==> src/rtl/vga_pkg.sv <==
// -----------------------------------------------------------------------------
// vga_pkg
// Shared definitions for the VGA colour scheduler: colour width, number of
// requesters, the scheduler state encoding, the power-on colour and two small
// helpers for turning a one-hot grant into a round-robin pointer.
// -----------------------------------------------------------------------------
package vga_pkg;

  localparam int RGB_W   = 6;   // RRGGBB
  localparam int NUM_REQ = 3;
  localparam int PTR_W   = 2;   // enough to index NUM_REQ requesters

  localparam logic [RGB_W-1:0] DEFAULT_COLOR = 6'b001100;

  typedef enum logic [1:0] {
    IDLE    = 2'd0,
    PENDING = 2'd1,
    COMMIT  = 2'd2
  } state_t;

  // Index of the set bit in a one-hot requester vector (0 when none set).
  function automatic logic [PTR_W-1:0] onehot_to_idx(input logic [NUM_REQ-1:0] onehot);
    logic [PTR_W-1:0] idx;
    idx = '0;
    for (int i = 0; i < NUM_REQ; i++) begin
      if (onehot[i]) idx = PTR_W'(i);
    end
    return idx;
  endfunction

  // Round-robin successor: (idx + 1) mod NUM_REQ.
  function automatic logic [PTR_W-1:0] next_ptr(input logic [PTR_W-1:0] idx);
    return (idx == PTR_W'(NUM_REQ - 1)) ? '0 : idx + PTR_W'(1);
  endfunction

endpackage

==> src/rtl/rr_arbiter_3.sv <==
// -----------------------------------------------------------------------------
// rr_arbiter_3
// Combinational three-way round-robin arbiter. The requester at 'pointer'
// has highest priority, then pointer+1, then pointer+2 (mod 3).
//   req     - request vector, one bit per requester
//   pointer - current highest-priority requester index
//   winner  - one-hot winner, all zeros when nothing is requested
// -----------------------------------------------------------------------------
module rr_arbiter_3
  import vga_pkg::*;
(
  input  logic [NUM_REQ-1:0] req,
  input  logic [PTR_W-1:0]   pointer,
  output logic [NUM_REQ-1:0] winner
);

  logic             found;
  logic [PTR_W-1:0] idx;

  // NOTE: every variable assigned here gets a default first so no path leaves it
  // unassigned, which would otherwise infer a latch.
  always_comb begin
    winner = '0;
    found  = 1'b0;
    idx    = '0;
    for (int k = 0; k < NUM_REQ; k++) begin
      idx = PTR_W'((int'(pointer) + k) % NUM_REQ);
      if (!found && req[idx]) begin
        winner[idx] = 1'b1;
        found       = 1'b1;
      end
    end
  end

endmodule

==> src/rtl/vga_color_scheduler.sv <==
// -----------------------------------------------------------------------------
// vga_color_scheduler
// Arbitrates colour-change requests from three requesters and applies the
// winning colour to the VGA output only on a frame_start pulse (vertical
// blanking), followed by a cooldown of HOLD_FRAMES frames before the next grant.
//   pixel_clk   - pixel clock, all state changes on its rising edge
//   reset_n     - asynchronous active-low reset
//   frame_start - one-cycle pulse at the first line of vertical blanking
//   req         - per-requester level request, held until granted
//   req_color   - requester i colour in bits [6i+5:6i], RRGGBB
//   grant       - one-hot, one-cycle grant pulse
//   color_data  - active RRGGBB colour
//   pending     - high while a granted colour waits for frame_start
//   commit      - one-cycle pulse in the cycle color_data takes a new value
// -----------------------------------------------------------------------------
module vga_color_scheduler #(
  parameter logic [vga_pkg::RGB_W-1:0] DEFAULT_COLOR = vga_pkg::DEFAULT_COLOR,
  parameter int                        HOLD_FRAMES   = 1   // 0..15
) (
  input  logic                                        pixel_clk,
  input  logic                                        reset_n,
  input  logic                                        frame_start,
  input  logic [vga_pkg::NUM_REQ-1:0]                 req,
  input  logic [vga_pkg::NUM_REQ*vga_pkg::RGB_W-1:0]  req_color,
  output logic [vga_pkg::NUM_REQ-1:0]                 grant,
  output logic [vga_pkg::RGB_W-1:0]                   color_data,
  output logic                                        pending,
  output logic                                        commit
);

  import vga_pkg::*;

  state_t             state;
  logic [PTR_W-1:0]   pointer;
  logic [3:0]         cooldown;
  logic [RGB_W-1:0]   shadow;

  logic [NUM_REQ-1:0] winner;
  logic [RGB_W-1:0]   win_color;

  rr_arbiter_3 u_arb (
    .req     (req),
    .pointer (pointer),
    .winner  (winner)
  );

  // Colour of the current arbitration winner; constant-index loop keeps the
  // selects static.
  always_comb begin
    win_color = '0;
    for (int i = 0; i < NUM_REQ; i++) begin
      if (winner[i]) win_color = req_color[i*RGB_W +: RGB_W];
    end
  end

  // NOTE: state registers use non-blocking assignments so every flop samples
  // the pre-edge value of every other flop, independent of statement order.
  always_ff @(posedge pixel_clk or negedge reset_n) begin
    if (!reset_n) begin
      state      <= IDLE;
      pointer    <= '0;
      cooldown   <= '0;
      // NOTE: the shadow is a single register, not a memory, so it is reset
      // too; a reset while PENDING must throw the granted colour away.
      shadow     <= DEFAULT_COLOR;
      color_data <= DEFAULT_COLOR;
      grant      <= '0;
      pending    <= 1'b0;
      commit     <= 1'b0;
    end else begin
      grant  <= '0;
      commit <= 1'b0;
      unique case (state)
        IDLE: begin
          if (frame_start && cooldown != 4'd0) cooldown <= cooldown - 4'd1;
          // A frame_start seen on the grant edge only counts down the
          // cooldown; the commit waits for the next frame_start.
          if (cooldown == 4'd0 && |req) begin
            grant   <= winner;
            shadow  <= win_color;
            pointer <= next_ptr(onehot_to_idx(winner));
            pending <= 1'b1;
            state   <= PENDING;
          end
        end
        PENDING: begin
          if (frame_start) begin
            color_data <= shadow;
            commit     <= 1'b1;
            pending    <= 1'b0;
            state      <= COMMIT;
          end
        end
        COMMIT: begin
          cooldown <= 4'(HOLD_FRAMES);
          state    <= IDLE;
        end
        default: state <= IDLE;
      endcase
    end
  end

endmodule

==> config.mk <==
export PLATFORM = ihp-sg13g2
export DESIGN_NAME = vga_color_scheduler
export DESIGN_NICKNAME = d
export VERILOG_FILES = /design/src/rtl/vga_pkg.sv /design/src/rtl/rr_arbiter_3.sv /design/src/rtl/vga_color_scheduler.sv
export SDC_FILE = /design/constraint.sdc
export NUM_CORES = 1
export LEC_CHECK = 0
export BUFFER_PORTS_ARGS = -buffer_cell sg13g2_buf_2
export CAP_MARGIN = 30
export CORE_UTILIZATION = 42
export CTS_CLUSTER_DIAMETER = 60
export DETAILED_ROUTE_END_ITERATION = 8
export PLACE_DENSITY = 0.66
export SLEW_MARGIN = 20
export SYNTH_ARGS = -nofsm -noshare
export SYNTH_HDL_FRONTEND = slang
export SYNTH_SLANG_ARGS = --single-unit
==> constraint.sdc <==
create_clock -name pixel_clk -period 1.5 [get_ports pixel_clk]
set_clock_uncertainty 0.2 [all_clocks]
set_input_delay 0.225 -clock pixel_clk [delete_from_list [all_inputs] [get_ports pixel_clk]]
set_output_delay 0.225 -clock pixel_clk [all_outputs]
set_load 0.03 [all_outputs]
==> metrics.md, run 1 <==
| Metric | Value |
|---|---|
| Run status | completed |
| Count of state elements after synthesis | 25 |
| Most repeated cell in the gate-level netlist after synthesis | sg13g2_dfrbpq_1 |
| CORE AREA | around 0.0053 sq mm |
| Amount of wire on Metal3 after detailed routing | slightly above 2000 um |
| Worst-case register-to-register setup slack | 90 ps |
| TritonCTS Sinks | 25 |
| Total of cells resized after clock tree synthesis | 0 |
| Number of antenna violations at the first check in global routing | 0 |
| Total number of yosys warnings | 1 |
| H-tree Lvls | 2 |
| Layout Area Growth over Synthesis | 18.04% |
| Count of filler cells inserted in the layout | 318 |
| First-pass iteration count of the detailed router | 4 |
| Post-synthesis area per instance | ~18 sq um |
| Clock slew seen by the registers of the worst setup and hold paths | 50 ps |
| Via-per-instance ratio | 6.162 |
| Final-layout setup total negative slack | 0 ps |
| Fraction of the cycle the final worst path needs | 0.9392 |
| LEAKAGE | 0.1706 uW |
| Cts-stage hold buffer count | 0 |
| Weighted congestion reported at the end of routability-driven placement | 0.5351 |
| WL Metal2 | 2263 um |
| Number of antenna-violating nets in the routed design | 0 |
| Req. time, crit path | approximately 1400 ps |
| Classification of the worst-slack hold path | in2async |
| Netlist area before placement | 0.002333 sq mm |
| Start point of the critical path | cooldown[1] |
| Die Y | between 100 and 150 um |
| Post-Synthesis Cells | ~130 |
| Max-fanout violation count | 0 |
| Worst Reg2Reg Path Length in Cells | 5 |
| Worst Setup Start Kind | flip-flop |
| Kind of end point of the critical path | flip-flop |
| # Max-Cap Violations | 0 |
| Most common library cells after synthesis | 25 x sg13g2_dfrbpq_1, 12 x sg13g2_inv_1, 10 x sg13g2_a22oi_1 |
| Headroom to the max-slew limit | 0.8749 |
| Sequence of cells on the critical path | or4_1, or4_1, buf_2, nor3_2, a21o_1 |
| Capture point of the worst path | shadow[3] |
| Port bufs | 34 |
| Critical path type | reg2reg |
| Count of endpoints failing hold in the final timing report | 0 |
| First-pass GRT wire length | around 7300 um |
| Tap cell count | 0 |
| Launch instance of the worst register-to-register path | cooldown[1] |
| Via count | 1103 |
| Slowest stage cell on the critical path | sg13g2_or4_1 |
| Cell seen most often among critical-path stages | sg13g2_or4_1 |
| ANT cells | 0 |
| Number of distinct library cell variants in the gate-level netlist after synthesis | 28 |
| Number of global-route vias before repair | approximately 1200 |
| Post-Route WL | 4370 um |
| Initial Utilization | 0.4395 |
| Largest fanout on the critical path | 8 |
| Cell count along the critical path | 5 |
| WP buf/inv | 1 |
| Dominant cell type by area after synthesis | sg13g2_dfrbpq_1 |
| WL per Instance | 24.41 um |
| Fraction of synthesized cell area taken by the top area cell type | 0.5250 |
| Inserted Clock Buffers | 5 |
| Std cell rows | 19 |
| Drt initial violations | 93 |
| Number of setup buffers added after CTS | 0 |
| Net count after synthesis | ~160 |
| Number of top-level pins | 35 |
| Remaining Overflow, GRT | 0 |
| Later-pin clock latency in the skew report | 190 ps |
| R2R Path End | shadow[3] |
| Min cycle time layout | 1409 ps |
| Layout cell share with drive strength beyond 1 | 0.2570 |
| DRC violations left | 0 |
| Root buffer cell | sg13g2_buf_4 |
| Area used by sequential logic in the layout | 0.001225 sq mm |
| Pin count of the biggest net entering global routing | 9 |
| Slowest cell delay on critical path | roughly 260 ps |
| Category of cells accounting for the largest share of critical-path delay | simple AND/OR/NAND/NOR gates |
| Sequential-to-total area share from yosys stat | 0.5250 |
| Total global routing track utilization | 0.05475 |
| Synth Flop Type | sg13g2_dfrbpq_1 |
| Area of the die | 0.01200 sq mm |
| NumNets Final | 202 |
| Half-perimeter wire length of the detailed placement result | 3595 um |
| Die X | 109.5 um |
| Maximum buffer depth of the clock tree | 2 |
| Unrepaired setup endpoints after global routing | false |
| Metal4 wire length | 76 um |
| Final std cells w/o fill | 179 |
| Pwr/cell area | just under 900 mW/mm^2 |
| Top area cells in the synthesized netlist | sg13g2_dfrbpq_1 52%, sg13g2_mux2_1 4.7%, sg13g2_a22oi_1 4.7% |
| Setup Slack @ Placement | 114.5 ps |
| Area of the multi-input gates | 968.9 sq um |
| Number of placed instances, taps included | 171 |
| IR Drop Worst-Case VDD | 0.002448 V |
| Arrival time reported for the critical path endpoint | 1290 ps |
| Minimum setup slack in the final design | 91.13 ps |
| Tightest Pin Transition | 313.7 ps |
| Clock tree from TritonCTS | built |
| Achievable Freq | between 700 and 800 MHz |
| Number of failing setup endpoints in the final timing report | 0 |
| Max-slew violation count | 0 |
where the power goes:
group          internal, uW  switching [uW]
Combinational           355             425
Sequential             1270             112
Clock                   129             140
Total                  1750             677
through the flow:
| stage | total power [uW] | cell area [sq um] | hold WS (ps) | util |
|---|---|---|---|---|
| after detailed placement | 2173 | 2665 | 81.41 | 0.5021 |
| final | 2428 | 2754 | 26.34 | 0.5188 |
| after global routing | 2572 | 2754 | 13.84 | 0.5188 |
| after floorplan | 1931 | 2333 | 62.98 | - |
| after CTS | 2443 | 2754 | 17.63 | 0.5188 |
| after global placement | 2138 | 2665 | 78.76 | 0.5021 |
placed cells by master (no fill, tap or decap), types with 4 or more instances in the layout:
| cell type | netlist | layout |
|---|---|---|
| sg13g2_inv_1 | 12 | 15 |
| sg13g2_nand2_1 | 5 | 5 |
| sg13g2_buf_2 | 1 | 36 |
| sg13g2_a22oi_1 | 10 | 10 |
| sg13g2_nand3b_1 | 6 | 6 |
| sg13g2_nor2b_1 | 4 | 4 |
| sg13g2_dfrbpq_1 | 25 | 25 |
| sg13g2_mux2_1 | 6 | 6 |
| sg13g2_and2_1 | 4 | 4 |
| sg13g2_nor3_1 | 6 | 6 |
| sg13g2_and3_1 | 6 | 6 |
| sg13g2_a21oi_1 | 9 | 9 |
| sg13g2_o21ai_1 | 8 | 8 |
| sg13g2_buf_1 | 7 | 11 |
| sg13g2_buf_4 | 1 | 5 |
area by class of cell:
class / instances / area share
Sequential cell: 25 / 0.4447
Multi-Input combinational cell: 87 / 0.3518
Timing Repair Buffer: 47 / 0.1476
Clock buffer: 5 / 0.02635
Inverter: 12 / 0.02372
Clock inverter: 3 / 0.005929
logic make-up after synthesis:
family | count (synthesis) | synth area share
DFF | 25 | 0.5250
xor gates and xnor gates | 1 | 0.006222
muxes | 6 | 0.04666
and+or+nand+nor | 47 | 0.2147
AOI/OAI and AO/OA | 33 | 0.1476
buffers and inverters | 21 | 0.05989
worst min path at each step:
| stage | start | to | cells after the start |
|---|---|---|---|
| after global routing | reset_n | commit | 1 |
| after detailed placement | cooldown[3] | cooldown[3] | 1 |
| final | reset_n | commit | 1 |
| after floorplan | cooldown[3] | cooldown[3] | 1 |
| after CTS | reset_n | commit | 1 |
| after global placement | cooldown[3] | cooldown[3] | 1 |
flip-flops by register name, summed over array words and instances (netlist names):
name,flops
color_data,6
shadow,6
cooldown,4
grant,3
pointer,2
state,2
commit,1
pending,1
metal layers:
layer,track usage,part of all wire,vias to the layer above
Metal1,-,-,586
Metal2,0.1388,0.52,502
Metal3,0.08705,0.46,15
Metal4,0,0.017,0
Metal5,0,0,-
Note: power is estimated with default switching activity, not from simulation.
==> run 2: changes to the inputs <==
--- a/config.mk
+++ b/config.mk
@@ -6,7 +6,7 @@
 export NUM_CORES = 1
 export LEC_CHECK = 0
 export BUFFER_PORTS_ARGS = -buffer_cell sg13g2_buf_2
-export CAP_MARGIN = 30
+export CORE_ASPECT_RATIO = 0.8
 export CORE_UTILIZATION = 42
 export CTS_CLUSTER_DIAMETER = 60
 export DETAILED_ROUTE_END_ITERATION = 8
==> metrics.md, run 2 (synthesized netlist as in run 1, its figures left out) <==
| Metric | Value |
|---|---|
| Number of top-level pins | 35 (unchanged) |
| WL per Instance | 26.58 um (+8.9%) |
| Final std cells w/o fill | 182 (+1.7%) |
| Drt initial violations | 113 (+22%) |
| Critical path type | reg2reg |
| Req. time, crit path | 1370 ps (about the same) |
| Via-per-instance ratio | 6.220 (+0.94%) |
| Count of endpoints failing hold in the final timing report | 0 (unchanged) |
| Headroom to the max-slew limit | 0.8649 (-0.009979) |
| Inserted Clock Buffers | 5 (unchanged) |
| DRC violations left | 0 (unchanged) |
| Clock tree from TritonCTS | built |
| Remaining Overflow, GRT | 0 (unchanged) |
| Fraction of the cycle the final worst path needs | 0.9373 (-0.001940) |
| Min cycle time layout | 1406 ps (-2.910 ps) |
| Max-fanout violation count | 0 (unchanged) |
| Achievable Freq | 711.3 MHz (+0.21%) |
| Weighted congestion reported at the end of routability-driven placement | 0.5084 (-5.0%) |
| Tightest Pin Transition | 338.7 ps (+25.02 ps) |
| IR Drop Worst-Case VDD | 0.006816 V (+180%) |
| NumNets Final | 205 (+1.5%) |
| Area used by sequential logic in the layout | 0.001225 sq mm (unchanged) |
| Number of antenna-violating nets in the routed design | 0 (unchanged) |
| Kind of end point of the critical path | flip-flop |
| Post-Route WL | 4837 um (+11%) |
| First-pass GRT wire length | 7927 um (+8.4%) |
| Maximum buffer depth of the clock tree | 2 (unchanged) |
| Half-perimeter wire length of the detailed placement result | 3808 um (+5.9%) |
| Arrival time reported for the critical path endpoint | 1270 ps (-20 ps) |
| ANT cells | 0 (unchanged) |
| Largest registers in the final layout | color_data (6), shadow (6), cooldown (4) |
| Classification of the worst-slack hold path | in2reg |
| Pin count of the biggest net entering global routing | 9 (unchanged) |
| Via count | 1132 (+2.6%) |
| Area of the multi-input gates | 968.9 sq um (unchanged) |
| Top library cells by usage in the layout, fill and taps aside | 36 x sg13g2_buf_2, 25 x sg13g2_dfrbpq_1, 15 x sg13g2_inv_1 |
| Largest fanout on the critical path | 5 (-3) |
| Die X | 118.3 um (+8.0%) |
| Worst Reg2Reg Path Length in Cells | 5 (unchanged) |
| H-tree Lvls | 2 (unchanged) |
| Run status | completed |
| Number of setup buffers added after CTS | 0 (unchanged) |
| Tap cell count | 0 (unchanged) |
| First-pass iteration count of the detailed router | 4 (unchanged) |
| Worst Setup Start Kind | flip-flop |
| Initial Utilization | 0.4373 (-0.002242) |
| Count of filler cells inserted in the layout | 319 (+0.31%) |
| Port bufs | 34 (unchanged) |
| Number of failing setup endpoints in the final timing report | 0 (unchanged) |
| Cts-stage hold buffer count | 0 (unchanged) |
| LEAKAGE | 0.1718 uW (+0.67%) |
| Leading cell type in the layout, fill and taps excluded | sg13g2_buf_2 |
| CORE AREA | 0.005336 sq mm (+0.51%) |
| Std cell rows | 17 (-2) |
| Final-layout setup total negative slack | 0 ps (unchanged) |
| Unrepaired setup endpoints after global routing | false |
| Max-slew violation count | 0 (unchanged) |
| Total global routing track utilization | 0.05897 (+0.004224) |
| Number of placed instances, taps included | 174 (+1.8%) |
| Area of the die | 0.01203 sq mm (+0.27%) |
| Number of global-route vias before repair | 1245 (+7.0%) |
| TritonCTS Sinks | 25 (unchanged) |
| Layout cell share with drive strength beyond 1 | 0.2527 (-0.004236) |
| Die Y | 101.7 um (-7.2%) |
| Clock slew seen by the registers of the worst setup and hold paths | 50 ps (about the same) |
| Number of antenna violations at the first check in global routing | 0 (unchanged) |
| Pwr/cell area | 884.2 mW/mm^2 (+0.32%) |
| # Max-Cap Violations | 0 (unchanged) |
| Root buffer cell | sg13g2_buf_4 |
| Layout Area Growth over Synthesis | 18.97% |
| Later-pin clock latency in the skew report | 190 ps (about the same) |
| Number of stages on the worst hold path | 3 |
| Total of cells resized after clock tree synthesis | 0 (unchanged) |
run 2: power breakdown:
part / total, uW / switching [uW] / internal (uW)
logic: 807 / 447 / 360
registers: 1380 / 112 / 1270
clock network: 269 / 140 / 129
run 2: layer usage:
layer / routed length [um] / global-route usage / vias to the layer above
Metal5: 0 / 0 / -
Metal4: 189 / 0.008521 / 0
Metal3: 2119 / 0.09286 / 31
Metal2: 2528 / 0.1410 / 512
Metal1: - / - / 589
run 2: critical path, stage by stage (launching register included):
cell and delay, ps:
sg13g2_dfrbpq_1 210, sg13g2_or4_1 260, sg13g2_or4_1 260, sg13g2_buf_1 130, sg13g2_nor3_1 140, sg13g2_a22oi_1 80
run 2: stage by stage:
| stage | worst slack [ps] | hold slack (ps) | utilization | power [uW] | area [sq um] |
|---|---|---|---|---|---|
| 3_5_place_dp | 70.33 | 91.60 | 0.5032 | 2192 | 2685 |
| 4_1_cts | 55.12 | 29.34 | 0.5199 | 2464 | 2774 |
| 2_1_floorplan | 297.7 | 62.98 | - | 1931 | 2333 |
| 3_3_place_gp | 147.6 | 85.94 | 0.5032 | 2144 | 2685 |
| 6_report | 94.04 | 37.57 | 0.5202 | 2455 | 2776 |
| 5_1_grt | 19.56 | 42.87 | 0.5202 | 2596 | 2776 |
run 2: final cells by class:
cell class	instances	share of cell area
clock buffers	5	0.02614
multi-input cells	87	0.3490
clock inverters	3	0.005882
repair buffers	50	0.1542
flip-flops and latches	25	0.4412
inverters	12	0.02353
run 2: final timing paths:
path,start,end,slack [ps]
max,cooldown[1],shadow[4],90
max reg2reg,cooldown[1],shadow[4],90
min reg2reg,shadow[1],shadow[1],100
max in group asynchronous,reset_n,cooldown[2],760
min,req_color[1],shadow[1],40
min in group asynchronous,reset_n,shadow[3],50
==> run 3: changes to the inputs <==
--- a/config.mk
+++ b/config.mk
@@ -6,10 +6,12 @@
 export NUM_CORES = 1
 export LEC_CHECK = 0
 export BUFFER_PORTS_ARGS = -buffer_cell sg13g2_buf_2
+export CAP_MARGIN = 20
 export CORE_ASPECT_RATIO = 0.8
 export CORE_UTILIZATION = 42
 export CTS_CLUSTER_DIAMETER = 60
 export DETAILED_ROUTE_END_ITERATION = 8
+export HOLD_SLACK_MARGIN = 0.15
 export PLACE_DENSITY = 0.66
 export SLEW_MARGIN = 20
 export SYNTH_ARGS = -nofsm -noshare
==> constraint.sdc (replaced) <==
create_clock -name pixel_clk -period 1.4 [get_ports pixel_clk]
set_clock_uncertainty 0.2 [all_clocks]
set_input_delay 0.21 -clock pixel_clk [delete_from_list [all_inputs] [get_ports pixel_clk]]
set_output_delay 0.21 -clock pixel_clk [all_outputs]
set_load 0.03 [all_outputs]
==> metrics.md, run 3 (synthesized netlist as in run 1, its figures left out) <==
| Metric | Value |
|---|---|
| WL per Instance | 23.09 um (-13%) |
| Count of filler cells inserted in the layout | 267 (-16%) |
| H-tree Lvls | 2 (unchanged) |
| LEAKAGE | 0.1473 uW (-14%) |
| R2R Path End | shadow[4] |
| Root buffer cell | sg13g2_buf_4 |
| Layout cell share with drive strength beyond 1 | 0.2162 (-0.03653) |
| Amount of wire on Metal3 after detailed routing | 2264 um (+6.8%) |
| Unrepaired setup endpoints after global routing | true |
| Max-slew violation count | 0 (unchanged) |
| Initial Utilization | 0.4373 (unchanged) |
| IR Drop Worst-Case VDD | 0.004667 V (-32%) |
| Number of global-route vias before repair | 1389 (+12%) |
| Top library cells by usage in the layout, fill and taps aside | 37 x sg13g2_buf_2, 36 x sg13g2_dlygate4sd3_1, 25 x sg13g2_dfrbpq_1 |
| Worst Reg2Reg Path Length in Cells | 5 (unchanged) |
| Total global routing track utilization | 0.06345 (+0.004478) |
| Number of placed instances, taps included | 176 (+1.1%) |
| Port bufs | 34 (unchanged) |
| Classification of the worst-slack hold path | reg2reg |
| Area of the multi-input gates | 968.9 sq um (unchanged) |
| Pwr/cell area | 856.4 mW/mm^2 (-3.1%) |
| Half-perimeter wire length of the detailed placement result | 3571 um (-6.2%) |
| Number of failing setup endpoints in the final timing report | 0 (unchanged) |
| Post-Route WL | 5126 um (+6.0%) |
| Number of antenna violations at the first check in global routing | 0 (unchanged) |
| Tightest Pin Transition | 216.7 ps (-122.0 ps) |
| Inserted Clock Buffers | 5 (unchanged) |
| Largest fanout on the critical path | 8 (+3) |
| Req. time, crit path | 1270 ps (-100 ps) |
| WL Metal2 | 2648 um (+4.7%) |
| DRC violations left | 0 (unchanged) |
| Layout Area Growth over Synthesis | 45.80% |
| Min cycle time layout | 1367 ps |
| TritonCTS Sinks | 25 (unchanged) |
| Worst Setup Start Kind | primary input |
| Number of top-level pins | 35 (unchanged) |
| Tap cell count | 0 (unchanged) |
| Achievable Freq | 731.8 MHz |
| Hold slack final | 149.5 ps (+111.9 ps) |
| Drt initial violations | 133 (+18%) |
| Die X | 118.3 um (unchanged) |
| Min-Delay Endpoint | shadow[3] |
| Count of endpoints failing hold in the final timing report | 0 (unchanged) |
| Number of antenna-violating nets in the routed design | 0 (unchanged) |
| Die Y | 101.7 um (unchanged) |
| Leading cell type in the layout, fill and taps excluded | sg13g2_buf_2 |
| Pin count of the biggest net entering global routing | 9 (unchanged) |
| Start point of the worst hold path | shadow[3] |
| NumNets Final | 245 (+20%) |
| Via-per-instance ratio | 5.811 (-6.6%) |
| Highest routing layer actually used | Metal4 |
| Clock tree from TritonCTS | built |
| ANT cells | 0 (unchanged) |
| Via count | 1290 (+14%) |
| Weighted congestion reported at the end of routability-driven placement | 0.5044 (-0.79%) |
| Std cell rows | 17 (unchanged) |
| Max-fanout violation count | 0 (unchanged) |
| Metal4 wire length | 213 um (+13%) |
| Largest registers in the final layout | color_data (6), shadow (6), cooldown (4) |
| Area of the die | 0.01203 sq mm (unchanged) |
| Fraction of the cycle the final worst path needs | 0.9761 |
| Worst-case register-to-register setup slack | 60 ps (-30 ps) |
| Arrival time reported for the critical path endpoint | 1240 ps (-30 ps) |
| Maximum buffer depth of the clock tree | 2 (unchanged) |
| Later-pin clock latency in the skew report | 200 ps (about the same) |
| Critical path type | in2reg |
| First-pass GRT wire length | 8640 um (+9.0%) |
| CORE AREA | 0.005336 sq mm (unchanged) |
| Kind of end point of the critical path | flip-flop |
| Number of stages on the worst hold path | 2 (-1) |
| Remaining Overflow, GRT | 0 (unchanged) |
| Run status | completed |
| Area used by sequential logic in the layout | 0.001225 sq mm (unchanged) |
| First-pass iteration count of the detailed router | 4 (unchanged) |
| Launch instance of the worst register-to-register path | cooldown[0] |
| Post-route core utilization | 0.6375 (+0.1173) |
| # Max-Cap Violations | 0 (unchanged) |
| Headroom to the max-slew limit | 0.9136 (+0.04866) |
| Final std cells w/o fill | 222 (+22%) |
| Clock slew seen by the registers of the worst setup and hold paths | 50 ps (about the same) |
## run 3: cell count changes in the layout (fill, tap and decap cells not counted), sizes merged
| cell | before | now |
|---|---|---|
| buf | 55 | 59 |
| dlygate4sd3 | 0 | 36 |
## run 3: power breakdown
group	internal, uW	total, uW	switching, uW
registers	1360	1450	94.7
clock network	139	301	162
logic	640	1160	523
total	2130	2910	779
## run 3: critical path: stages
cell,delay [ps]
sg13g2_dlygate4sd3_1,340
sg13g2_buf_2,110
sg13g2_nor3_1,60
sg13g2_or4_1,180
sg13g2_buf_2,130
sg13g2_nor3_1,140
sg13g2_a22oi_1,70
## run 3: worst max path at each step
stage,startpoint,to,slack [ps],cells past startpoint
final,req[0],shadow[4],30,7
after global routing,req[2],shadow[0],-8,7
after CTS,req[2],shadow[4],20,7
after detailed placement,cooldown[0],shadow[4],80,5
after global placement,pointer[1],shadow[4],110,5
after floorplan,cooldown[1],shadow[2],200,5
## run 3: per-stage QoR
step	power [uW]	cell area [sq um]	worst slack (ps)	TNS (ps)
6_report	2914	3402	33.46	0
5_1_grt	3086	3402	-8.319	-12.89
4_1_cts	2883	3378	19.21	0
3_5_place_dp	2331	2702	80.45	0
3_3_place_gp	2310	2702	112.5	0
2_1_floorplan	2068	2333	197.7	0
## run 3: repair_timing
| action | in CTS | in global routing |
|---|---|---|
| hold buffers | 36 | 0 |
| endpoints found under the hold margin | 24 | 0 |
| setup buffers | 0 | 2 |
| setup endpoints to repair | 0 | 12 |
| resized for setup | 0 | 3 |
## run 3: per-layer routing
layer	vias up	GRT usage
Metal4	0	0
Metal1	670	-
Metal5	-	0
Metal3	34	0.09732
Metal2	586	0.1642
## run 3: final cells by class
class,instances,area share
multi-input cells,87,0.2848
flip-flops and latches,25,0.3600
clock buffers,5,0.02133
clock inverters,3,0.004800
inverters,12,0.01920
repair buffers,90,0.3099
